===== config.mk =====
export PLATFORM = asap7
export DESIGN_NAME = mem_arbiter_flat
export DESIGN_NICKNAME = d
export VERILOG_FILES = /design/src/rtl/mem_arbiter_if.sv /design/src/rtl/mem_arbiter.sv /design/src/flat_wrapper.sv
export SDC_FILE = /design/constraint.sdc
export NUM_CORES = 1
export LEC_CHECK = 0
export BUFFER_PORTS_ARGS = -buffer_cell BUFx2_ASAP7_75t_R
export CAP_MARGIN = 30
export CORE_MARGIN = 1.5
export CORE_UTILIZATION = 40
export CORNER = BC
export DETAILED_ROUTE_END_ITERATION = 7
export GPL_ROUTABILITY_DRIVEN = 0
export PLACE_DENSITY = 0.83
export RECOVER_POWER = 25
export SYNTH_ARGS = -nofsm -noshare
export SYNTH_HDL_FRONTEND = slang
export SYNTH_SLANG_ARGS = --single-unit

===== constraint.sdc =====
# times in ps, capacitances in fF
create_clock -name CLK -period 447 [get_ports CLK]
set_clock_uncertainty 5 [all_clocks]
set_input_delay 44.7 -clock CLK [delete_from_list [all_inputs] [get_ports CLK]]
set_output_delay 44.7 -clock CLK [all_outputs]
set_load 0.5 [all_outputs]

===== src/rtl/mem_arbiter_if.sv =====
// Arbiter bus: per-master request/response lanes plus the shared memory port.
// The slave modport is the arbiter's view; master covers requesters and memory.
interface mem_arbiter_if #(
    parameter int NUM_MASTERS = 2,
    parameter int ADDR_W      = 64,
    parameter int DATA_W      = 64
);
    logic [NUM_MASTERS-1:0]        req;
    logic [NUM_MASTERS-1:0]        we;
    logic [NUM_MASTERS*ADDR_W-1:0] addr;
    logic [NUM_MASTERS*DATA_W-1:0] wdata;
    logic [NUM_MASTERS-1:0]        stall;
    logic [NUM_MASTERS-1:0]        rvalid;
    logic [DATA_W-1:0]             rdata;
    logic                          m_en;
    logic                          m_we;
    logic [ADDR_W-1:0]             m_addr;
    logic [DATA_W-1:0]             m_wdata;
    logic [DATA_W-1:0]             m_rdata;

    modport slave (
        input  req, we, addr, wdata, m_rdata,
        output stall, rvalid, rdata, m_en, m_we, m_addr, m_wdata
    );

    modport master (
        output req, we, addr, wdata, m_rdata,
        input  stall, rvalid, rdata, m_en, m_we, m_addr, m_wdata
    );
endinterface


===== src/rtl/mem_arbiter.sv =====
// N-master memory arbiter; completion strobe 1+WAIT_STATES cycles after the IDLE arbitration cycle.
// Backpressure: every requester is stalled except the granted master in its completion cycle.
module mem_arbiter #(
    parameter int NUM_MASTERS = 2,
    parameter int ADDR_W      = 64,
    parameter int DATA_W      = 64,
    parameter int WAIT_STATES = 1,
    parameter bit RR          = 1'b1
) (
    input  logic         CLK,
    input  logic         RESET,
    mem_arbiter_if.slave bus
);
    localparam int IDX_W = $clog2(NUM_MASTERS);
    typedef logic [IDX_W-1:0] idx_t;
    typedef enum logic {IDLE, ACCESS} state_t;

    state_t            state_q, state_d;
    idx_t              g_q, g_d;
    idx_t              lg_q, lg_d;
    logic [3:0]        cnt_q, cnt_d;
    logic              we_q, we_d;
    logic [ADDR_W-1:0] addr_q, addr_d;
    logic [DATA_W-1:0] wdata_q, wdata_d;
    logic              done_q, done_d;

    idx_t win;
    logic found;
    int   idx;

    // Round-robin scans from the master after the last grant; fixed priority scans from 0.
    always_comb begin
        win   = '0;
        found = 1'b0;
        idx   = 0;
        for (int k = 1; k <= NUM_MASTERS; k++) begin
            if (RR) begin
                idx = int'(lg_q) + k;
                if (idx >= NUM_MASTERS) idx = idx - NUM_MASTERS;
            end else begin
                idx = k - 1;
            end
            if (!found && bus.req[idx_t'(idx)]) begin
                win   = idx_t'(idx);
                found = 1'b1;
            end
        end
    end

    always_comb begin
        state_d = state_q;
        g_d     = g_q;
        lg_d    = lg_q;
        cnt_d   = cnt_q;
        we_d    = we_q;
        addr_d  = addr_q;
        wdata_d = wdata_q;
        case (state_q)
            IDLE: begin
                if (found) begin
                    state_d = ACCESS;
                    g_d     = win;
                    lg_d    = win;
                    cnt_d   = 4'(WAIT_STATES);
                    we_d    = bus.we[win];
                    addr_d  = bus.addr[win*ADDR_W +: ADDR_W];
                    wdata_d = bus.wdata[win*DATA_W +: DATA_W];
                end
            end
            ACCESS: begin
                if (cnt_q != 4'd0) cnt_d = cnt_q - 4'd1;
                else               state_d = IDLE;
            end
            default: state_d = IDLE;
        endcase
        // done_q marks the completion cycle one cycle ahead so strobes come straight off a flop.
        done_d = (state_d == ACCESS) && (cnt_d == 4'd0);
    end

    always_ff @(posedge CLK or negedge RESET) begin
        if (!RESET) begin
            state_q <= IDLE;
            g_q     <= '0;
            lg_q    <= idx_t'(NUM_MASTERS - 1);
            cnt_q   <= '0;
            we_q    <= 1'b0;
            addr_q  <= '0;
            wdata_q <= '0;
            done_q  <= 1'b0;
        end else begin
            state_q <= state_d;
            g_q     <= g_d;
            lg_q    <= lg_d;
            cnt_q   <= cnt_d;
            we_q    <= we_d;
            addr_q  <= addr_d;
            wdata_q <= wdata_d;
            done_q  <= done_d;
        end
    end

    logic active;
    assign active      = (state_q == ACCESS);
    assign bus.m_en    = active;
    assign bus.m_we    = done_q & we_q;
    assign bus.m_addr  = active ? addr_q : '0;
    assign bus.m_wdata = active ? wdata_q : '0;
    assign bus.rdata   = bus.m_rdata;
    assign bus.rvalid  = done_q ? ({{(NUM_MASTERS-1){1'b0}}, 1'b1} << g_q) : '0;
    assign bus.stall   = bus.req & ~bus.rvalid;
endmodule

===== src/flat_wrapper.sv =====
// flat-port wrapper written by rule: the top's interface ports become plain ports
module mem_arbiter_flat 
#(
    parameter int NUM_MASTERS = 2,
    parameter int ADDR_W      = 64,
    parameter int DATA_W      = 64,
    parameter int WAIT_STATES = 1,
    parameter bit RR          = 1'b1
)
  (CLK, RESET, bus_req, bus_we, bus_addr, bus_wdata, bus_m_rdata, bus_stall, bus_rvalid, bus_rdata, bus_m_en, bus_m_we, bus_m_addr, bus_m_wdata);
  mem_arbiter_if #(.NUM_MASTERS(NUM_MASTERS), .ADDR_W(ADDR_W), .DATA_W(DATA_W)) bus_i ();
  input  logic CLK;
  input  logic RESET;
  input wire logic [$bits(bus_i.req)-1:0] bus_req;
  input wire logic [$bits(bus_i.we)-1:0] bus_we;
  input wire logic [$bits(bus_i.addr)-1:0] bus_addr;
  input wire logic [$bits(bus_i.wdata)-1:0] bus_wdata;
  input wire logic [$bits(bus_i.m_rdata)-1:0] bus_m_rdata;
  output wire logic [$bits(bus_i.stall)-1:0] bus_stall;
  output wire logic [$bits(bus_i.rvalid)-1:0] bus_rvalid;
  output wire logic [$bits(bus_i.rdata)-1:0] bus_rdata;
  output wire logic [$bits(bus_i.m_en)-1:0] bus_m_en;
  output wire logic [$bits(bus_i.m_we)-1:0] bus_m_we;
  output wire logic [$bits(bus_i.m_addr)-1:0] bus_m_addr;
  output wire logic [$bits(bus_i.m_wdata)-1:0] bus_m_wdata;
  assign bus_i.req = bus_req;
  assign bus_i.we = bus_we;
  assign bus_i.addr = bus_addr;
  assign bus_i.wdata = bus_wdata;
  assign bus_i.m_rdata = bus_m_rdata;
  assign bus_stall = bus_i.stall;
  assign bus_rvalid = bus_i.rvalid;
  assign bus_rdata = bus_i.rdata;
  assign bus_m_en = bus_i.m_en;
  assign bus_m_we = bus_i.m_we;
  assign bus_m_addr = bus_i.m_addr;
  assign bus_m_wdata = bus_i.m_wdata;
  mem_arbiter #(.NUM_MASTERS(NUM_MASTERS), .ADDR_W(ADDR_W), .DATA_W(DATA_W), .WAIT_STATES(WAIT_STATES), .RR(RR)) u_core (.CLK(CLK), .RESET(RESET), .bus(bus_i));
endmodule

==> summary.md, run 1 <==
## Status
- run status: complete, no violations

## Detailed routing
- first-iteration detailed-routing DRC count: 165
- antenna-violating nets left: 0
- final routed wirelength across all metal layers: 3.86 mm
- residual DRC count: 0
- via/cell ratio: 6.70
- Pre-Repair DR Iteration Count: 3
- DR WL/cell: 2.30 µm
- number of vias in the routed layout: 11.2k

## Pwr
- share of total power in the clock network: 14.4%
- Comb pwr share: 54.0%
- Switching Share: 39.7%
- Static Leakage: 86.6 nW
- Worst VDD drop: 8.90 mV
- PwrDens: 18700 nW/µm²
- P_int: 2.02 mW
- switching pwr: 1.33 mW
- Sequential Power Share: 31.6%

## Global route
- sum of overflow across all layers after global routing: 0
- number of global-route vias before repair: 10.8k
- largest net degree at the start of global routing: 71
- total global-route track usage: 10.5%
- first-pass GRT wire length: 5.82 mm

## Worst setup path
- worst r2r src: u_core.lg_q$_DFFE_PN1P_
- Critical path origin: u_core.bus.m_en$_DFF_PN0_
- Buffers & Inverters on Critical Path: 2
- worst endpoint required time: 397 ps
- highest cell delay on the worst timing path: 54 ps
- CP Cell Sequence: BUFx6f -> NOR2x1 -> BUFx2
- cell with the biggest individual delay on the critical path: DFFASRHQNx1_ASAP7_75t_R
- critical path arrival: 276 ps
- element type at the critical path start: register
- kind of end point of the critical path: primary output
- worst-path fanout max: 70
- critical setup path kind: register to primary output
- CP delay by family, top: flip-flops
- reg-to-reg slack, setup: 185 ps

## Timing
- share of the clock period used by the worst path: 73.0%
- final number of setup-violating endpoints: 0
- slew at the pin with the worst max-slew slack: 268 ps
- Worst Hold Margin: 4.95 ps
- fin. max-slew vios: 0
- TNS Setup: 0 ps
- Min Clock Period, post-route: 326 ps
- setup repair after global routing missed its margin: no
- Rel. slew slack: 16.3%
- Hold Fails Final Rpt: 0
- max frequency: 3.07 GHz

## Synth
- Post-synth top flop: DFFASRHQNx1_ASAP7_75t_R
- mean instance size in the synthesized netlist: 0.155 µm²
- fraction of the mapped netlist area in simple logic gates: 20.1%
- instance count of the mapped netlist: 830
- XOR/XNOR share of the synthesized area: 0%
- proportion of register bits with asynchronous set or reset after synthesis: 100%
- Yosys warnings: 1
- post-synth top area share: 40.4%
- adder and majority cell fraction of the synthesized area: 0%
- cell area after technology mapping: 128 µm²
- count of distinct cell types in the synthesized netlist: 28
- most common cell in the netlist: DFFASRHQNx1_ASAP7_75t_R
- list of most frequent post-synthesis cells: DFFASRHQNx1_ASAP7_75t_R, NOR2x1_ASAP7_75t_R, AOI21x1_ASAP7_75t_R
- library cell with the largest summed area after synthesis: DFFASRHQNx1_ASAP7_75t_R
- dominant cells by area after synthesis: DFFASRHQNx1_ASAP7_75t_R, AOI22x1_ASAP7_75t_R, AOI21x1_ASAP7_75t_R, NOR2x1_ASAP7_75t_R, NAND2x1_ASAP7_75t_R
- flip-flop and latch count after synthesis: 137
- share of the synthesized area in compound gates (AO/OA/AOI/OAI): 27.5%
- main combinational cell family by area after synthesis: compound AO/OA/AOI/OAI gates
- sequential-to-total area share from yosys stat: 40.4%

## Placed design
- detailed placement HPWL: 2.74 mm
- input/output buffers: 395

## Final layout
- Area Overhead vs Synth: 39.8%
- filler instances: 1435
- antenna cells: 0
- final layout net count: 1859
- share of final-layout standard cells stronger than drive strength 1: 48.9%

## Clock tree
- clock buffer depth: 2
- CTS tree: done
- number of H-tree levels: 4
- count of cells resized by post-cts repair: 0
- post-CTS setup repair buffer count: 0
- clock tree root driver cell: BUFx4_ASAP7_75t_R
- count of clock tree sinks: 137
- hold buffer count at cts: 260
- clock-pin slew on the worst setup and hold paths: 13 ps
- total CTS buffers: 17
- Clk Latency, worst-skew pair: 62 ps

## Worst hold path
- type of the worst min-delay path: input port to register
- Hold Crit Start: bus_addr[22]

## Die
- Initial Util: 40.9%
- I/O pin count: 524
- total die area: 437 µm²
- Site Rows: 65
- die height: 20.9 µm
- die width: 20.9 µm
- Std-Cell Core Area: 314 µm²

## Job
- max-cap check violation count: 0

-- final cells by class --
type                            instances  area (µm²)  share of cell area [%]
Clock buffer                           23        4.37                    2.44
Clock inverter                          9       0.758                   0.422
Inverter                                7       0.365                   0.203
Multi-Input combinational cell        547        61.2                    34.1
Sequential cell                       137        51.9                    28.9
Tap cell                              130        3.79                    2.11
Tie cell                              137        5.99                    3.34
Timing Repair Buffer                  686        51.1                    28.5
-- worst register-to-register path, stage delays in order, from the launching register on --
cell	delay (ps)
DFFASRHQNx1_ASAP7_75t_R	44
INVx1_ASAP7_75t_R	16
AO21x2_ASAP7_75t_R	77
BUFx6f_ASAP7_75t_R	57
NAND2x1_ASAP7_75t_R	20
AOI22x1_ASAP7_75t_R	12
BUFx2_ASAP7_75t_R	16
-- metal layers --
metal | vias to the layer above | global-route usage [%] | wire (µm)
M6 | 0 | 0.271 | 7
M5 | 36 | 5.29 | 329
M7 | - | 0 | 0
M4 | 315 | 5.92 | 653
M2 | 5828 | 21.4 | 1190
M1 | 4039 | - | -
M3 | 1006 | 19.2 | 1690
-- flip-flops by register name, indices dropped and copies added (netlist names) --
signal and flops:
u_core.g_q 1, u_core.addr_q 64, u_core.done_q 1, u_core.wdata_q 64, u_core.we_q 1, u_core.bus.m_en 1
u_core.cnt_q 4, u_core.lg_q 1
-- power by group through the flow --
stage | Clock, mW | Sequential, mW | Combinational, mW
CTS | 0.488 | 1.06 | 1.79
floorplan | 0 | 1.04 | 1.13
detailed placement | 0 | 1.07 | 1.49
global route | 0.501 | 1.07 | 1.90
finish | 0.483 | 1.06 | 1.81
global placement | 0 | 1.06 | 1.47
-- logic make-up after synthesis --
| group | Yosys count |
|---|---|
| other | 1 |
| buffers and inverters | 145 |
| and+or+nand+nor | 275 |
| DFF | 137 |
| AOI/OAI and AO/OA | 272 |
-- placed cells by master, fill, tap and decap left out, types with 4 or more instances in the layout --
master,Yosys,routed
BUFx6f_ASAP7_75t_R,13,9
DFFASRHQNx1_ASAP7_75t_R,137,137
AOI21x1_ASAP7_75t_R,130,130
NAND2x2_ASAP7_75t_R,30,30
BUFx2_ASAP7_75t_R,78,659
AOI22x1_ASAP7_75t_R,129,129
INVx1_ASAP7_75t_R,5,5
TIEHIx1_ASAP7_75t_R,1,137
NOR2x1_ASAP7_75t_R,132,132
BUFx3_ASAP7_75t_R,21,18
NAND2x1_ASAP7_75t_R,103,103
AO21x1_ASAP7_75t_R,5,5
INVx3_ASAP7_75t_R,0,5
BUFx10_ASAP7_75t_R,0,17
BUFx8_ASAP7_75t_R,4,4
-- through the flow --
stage / instances / setup WS (ps) / instance area (µm²) / power, mW / utilization [%]
2_1_floorplan: 966 / 269 / 134 / 2.17 / -
3_3_place_gp: 1382 / 196 / 155 / 2.53 / 49.5
3_5_place_dp: 1384 / 193 / 156 / 2.55 / 49.6
4_1_cts: 1676 / 139 / 180 / 3.34 / 57.3
5_1_grt: 1676 / 115 / 179 / 3.47 / 57.2
6_report: 1676 / 121 / 179 / 3.35 / 57.2
-- final timing paths --
check	to	cells after the start
max	bus_m_wdata[3]	3
min	u_core.addr_q[22]$_DFFE_PN0P_	4
min reg2reg	u_core.addr_q[0]$_DFFE_PN0P_	2
min in group asynchronous	u_core.wdata_q[18]$_DFFE_PN0P_	3
max in group asynchronous	u_core.addr_q[38]$_DFFE_PN0P_	4
max reg2reg	u_core.addr_q[13]$_DFFE_PN0P_	6
Note: power is estimated with default switching activity, not from simulation.
==> run 2, diff against run 1 <==
- clock period: 447 -> 330 ps (I/O delays scaled with it)
==> run 2 against run 1 <==
  * The flow now finishes with violations (slew limit, setup timing)
  * Utilization rose by 6.3 points
  * Worst hold slack improved by 0.94 ps
  * Final cell count rose by 16%
  * Non-clock buffer count rose by 266
  * Power rose by 43%
  * Largest cell class is now non-clock buffers
==> summary.md, run 2 (synthesis results as in run 1) <==
## Detailed routing
- DR WL/cell: 2.34 µm, +1.4%
- final routed wirelength across all metal layers: 4.54 mm, +17%
- residual DRC count: 0, unchanged
- number of vias in the routed layout: 13.0k, +16%
- Pre-Repair DR Iteration Count: 4, +1
- first-iteration detailed-routing DRC count: 272, +65%
- via/cell ratio: 6.69, -0.12%
- antenna-violating nets left: 0, unchanged

## Worst setup path
- Buffers & Inverters on Critical Path: 2, unchanged
- worst-path fanout max: 136, +94%
- critical setup path kind: register to primary output
- CP delay by family, top: buffers and inverters
- CP Cell Sequence: BUFx24 -> NOR2x1 -> BUFx2
- highest cell delay on the worst timing path: 53 ps, about the same
- capture point of the worst reg-to-reg path: u_core.cnt_q[0]$_DFF_PN0_
- critical path arrival: 369 ps, +93 ps
- cell with the biggest individual delay on the critical path: DFFASRHQNx1_ASAP7_75t_R
- worst endpoint required time: 292 ps, -105 ps
- kind of end point of the critical path: primary output
- worst r2r src: u_core.bus.m_en$_DFF_PN0_
- reg-to-reg slack, setup: 67 ps, -118 ps
- element type at the critical path start: register
- logic depth of the worst register-to-register path: 4, -2

## Pwr
- PwrDens: 24100 nW/µm², +29%
- share of total power in the clock network: 14.0%, -0.4 points
- Worst VDD drop: 9.02 mV, +1.3%
- Switching Share: 39.2%, -0.46 points
- Sequential Power Share: 30.1%, -1.5 points
- overall power of the completed layout: 4.80 mW, +43%
- Comb pwr share: 55.9%, +1.9 points
- switching pwr: 1.88 mW, +42%
- P_int: 2.92 mW, +44%
- Static Leakage: 98.5 nW, +14%

## Final layout
- share of final-layout standard cells stronger than drive strength 1: 56.4%, +7.5 points
- Area Overhead vs Synth: 55.1%
- most common library cell in the layout ignoring fill and taps: BUFx2_ASAP7_75t_R
- cell area after layout: 199 µm², +11%
- top library cells by usage in the layout, fill and taps aside: BUFx2_ASAP7_75t_R, DFFASRHQNx1_ASAP7_75t_R, TIEHIx1_ASAP7_75t_R, NOR2x1_ASAP7_75t_R, AOI21x1_ASAP7_75t_R
- registers with the most flip-flops: u_core.addr_q x64, u_core.wdata_q x64, u_core.cnt_q x4
- antenna cells: 0, unchanged
- share of the core filled with cells in the final layout: 63.5%, +6.3 points
- final layout net count: 2125, +14%

## Timing
- final number of setup-violating endpoints: 100, +100
- max frequency: 2.46 GHz
- Hold Fails Final Rpt: 0, unchanged
- final worst-path setup slack: -77.2 ps, -198 ps
- Worst Hold Margin: 5.89 ps, +0.938 ps
- slew at the pin with the worst max-slew slack: 494 ps, +226 ps
- fin. max-slew vios: 93, +93
- Rel. slew slack: -54.3%, -71 points
- share of the clock period used by the worst path: 123%
- Min Clock Period, post-route: 407 ps

## Clock tree
- clock-pin slew on the worst setup and hold paths: 14 ps, about the same
- count of cells resized by post-cts repair: 0, unchanged
- number of H-tree levels: 4, unchanged
- clock buffer depth: 2, unchanged
- Clk Latency, worst-skew pair: 62 ps, about the same
- total CTS buffers: 17, unchanged
- count of clock tree sinks: 137, unchanged
- clock tree root driver cell: BUFx4_ASAP7_75t_R
- CTS tree: done

## Status
- failing checks: slew limit, setup timing
- run status: finished with violations

## Die
- die width: 20.9 µm, unchanged
- die height: 20.9 µm, unchanged
- Std-Cell Core Area: 314 µm², unchanged
- Initial Util: 40.9%, unchanged
- Site Rows: 65, unchanged
- total die area: 437 µm², unchanged
- I/O pin count: 524, unchanged

## Global route
- largest net degree at the start of global routing: 137, +93%
- sum of overflow across all layers after global routing: 0, unchanged
- number of global-route vias before repair: 11.0k, +1.9%
- first-pass GRT wire length: 5.97 mm, +2.6%
- total global-route track usage: 10.7%, +0.26 points

## Placed design
- input/output buffers: 395, unchanged
- instance area after placement: 156 µm², +0.30%
- detailed placement HPWL: 2.74 mm, -0.16%

## Worst hold path
- hold worst-path end: u_core.wdata_q[7]$_DFFE_PN0P_
- type of the worst min-delay path: input port to register
- number of stages on the worst hold path: 5, +1
- Hold Crit Start: bus_wdata[71]

## Job
- max-cap check violation count: 0, unchanged

-- run 2: changes by cell type in the layout (fill, tap and decap cells not counted), sizes merged --
cell | before | now
BUF | 709 | 975
INV | 16 | 15
-- run 2: tightest hold or removal path: stages --
cell	delay, ps
BUFx2_ASAP7_75t_R	11
BUFx2_ASAP7_75t_R	13
AOI21x1_ASAP7_75t_R	8
AOI22x1_ASAP7_75t_R	8
BUFx2_ASAP7_75t_R	14
-- run 2: metal layers --
layer	routed length, µm	GRT usage [%]
M2	1300	21.2
M3	2220	20.6
M4	724	6.39
M5	291	4.64
M6	7	0.271
M7	0	0
-- run 2: area by class of cell --
class / count / area (µm²)
fillers: 1218 / 115
clock buffers: 23 / 4.55
repair buffers: 952 / 70.6
inverters: 7 / 0.365
well taps: 130 / 3.79
flip-flops and latches: 137 / 51.9
tie cells: 137 / 5.99
multi-input cells: 547 / 61.2
clock inverters: 8 / 0.700
-- run 2: per-stage QoR --
stage	worst slack (ps)	std cells	setup TNS, ps
6_report	-77.2	1941	-3732
5_1_grt	-14.9	1941	-317
4_1_cts	62.9	1704	0
3_5_place_dp	116	1388	0
3_3_place_gp	119	1387	0
2_1_floorplan	164	966	0
-- run 2: worst max-delay path by stage --
| stage | from | end | slack (ps) | depth (start not counted) |
|---|---|---|---|---|
| 2_1_floorplan | u_core.bus.m_en$_DFF_PN0_ | bus_m_addr[0] | 164 | 4 |
| 3_3_place_gp | bus_req[1] | u_core.addr_q[56]$_DFFE_PN0P_ | 119 | 6 |
| 3_5_place_dp | bus_req[1] | u_core.wdata_q[21]$_DFFE_PN0P_ | 116 | 6 |
| 4_1_cts | u_core.bus.m_en$_DFF_PN0_ | bus_m_addr[30] | 63 | 3 |
| 5_1_grt | u_core.bus.m_en$_DFF_PN0_ | bus_m_addr[30] | -15 | 3 |
| 6_report | u_core.bus.m_en$_DFF_PN0_ | bus_m_addr[25] | -77 | 3 |
-- run 2: power groups by stage --
stage                     combinational (mW)  clock, mW  sequential (mW)
final                                   2.68      0.673             1.45
after global routing                    2.74      0.695             1.46
after CTS                               2.34      0.680             1.43
after detailed placement                2.01          0             1.45
after global placement                  2.00          0             1.44
after floorplan                         1.53          0             1.40
-- run 2: timing repair --
| action | in CTS | in global routing |
|---|---|---|
| endpoints found under the hold margin | 197 | 132 |
| setup buffers | 0 | 0 |
| hold buffers | 285 | 237 |
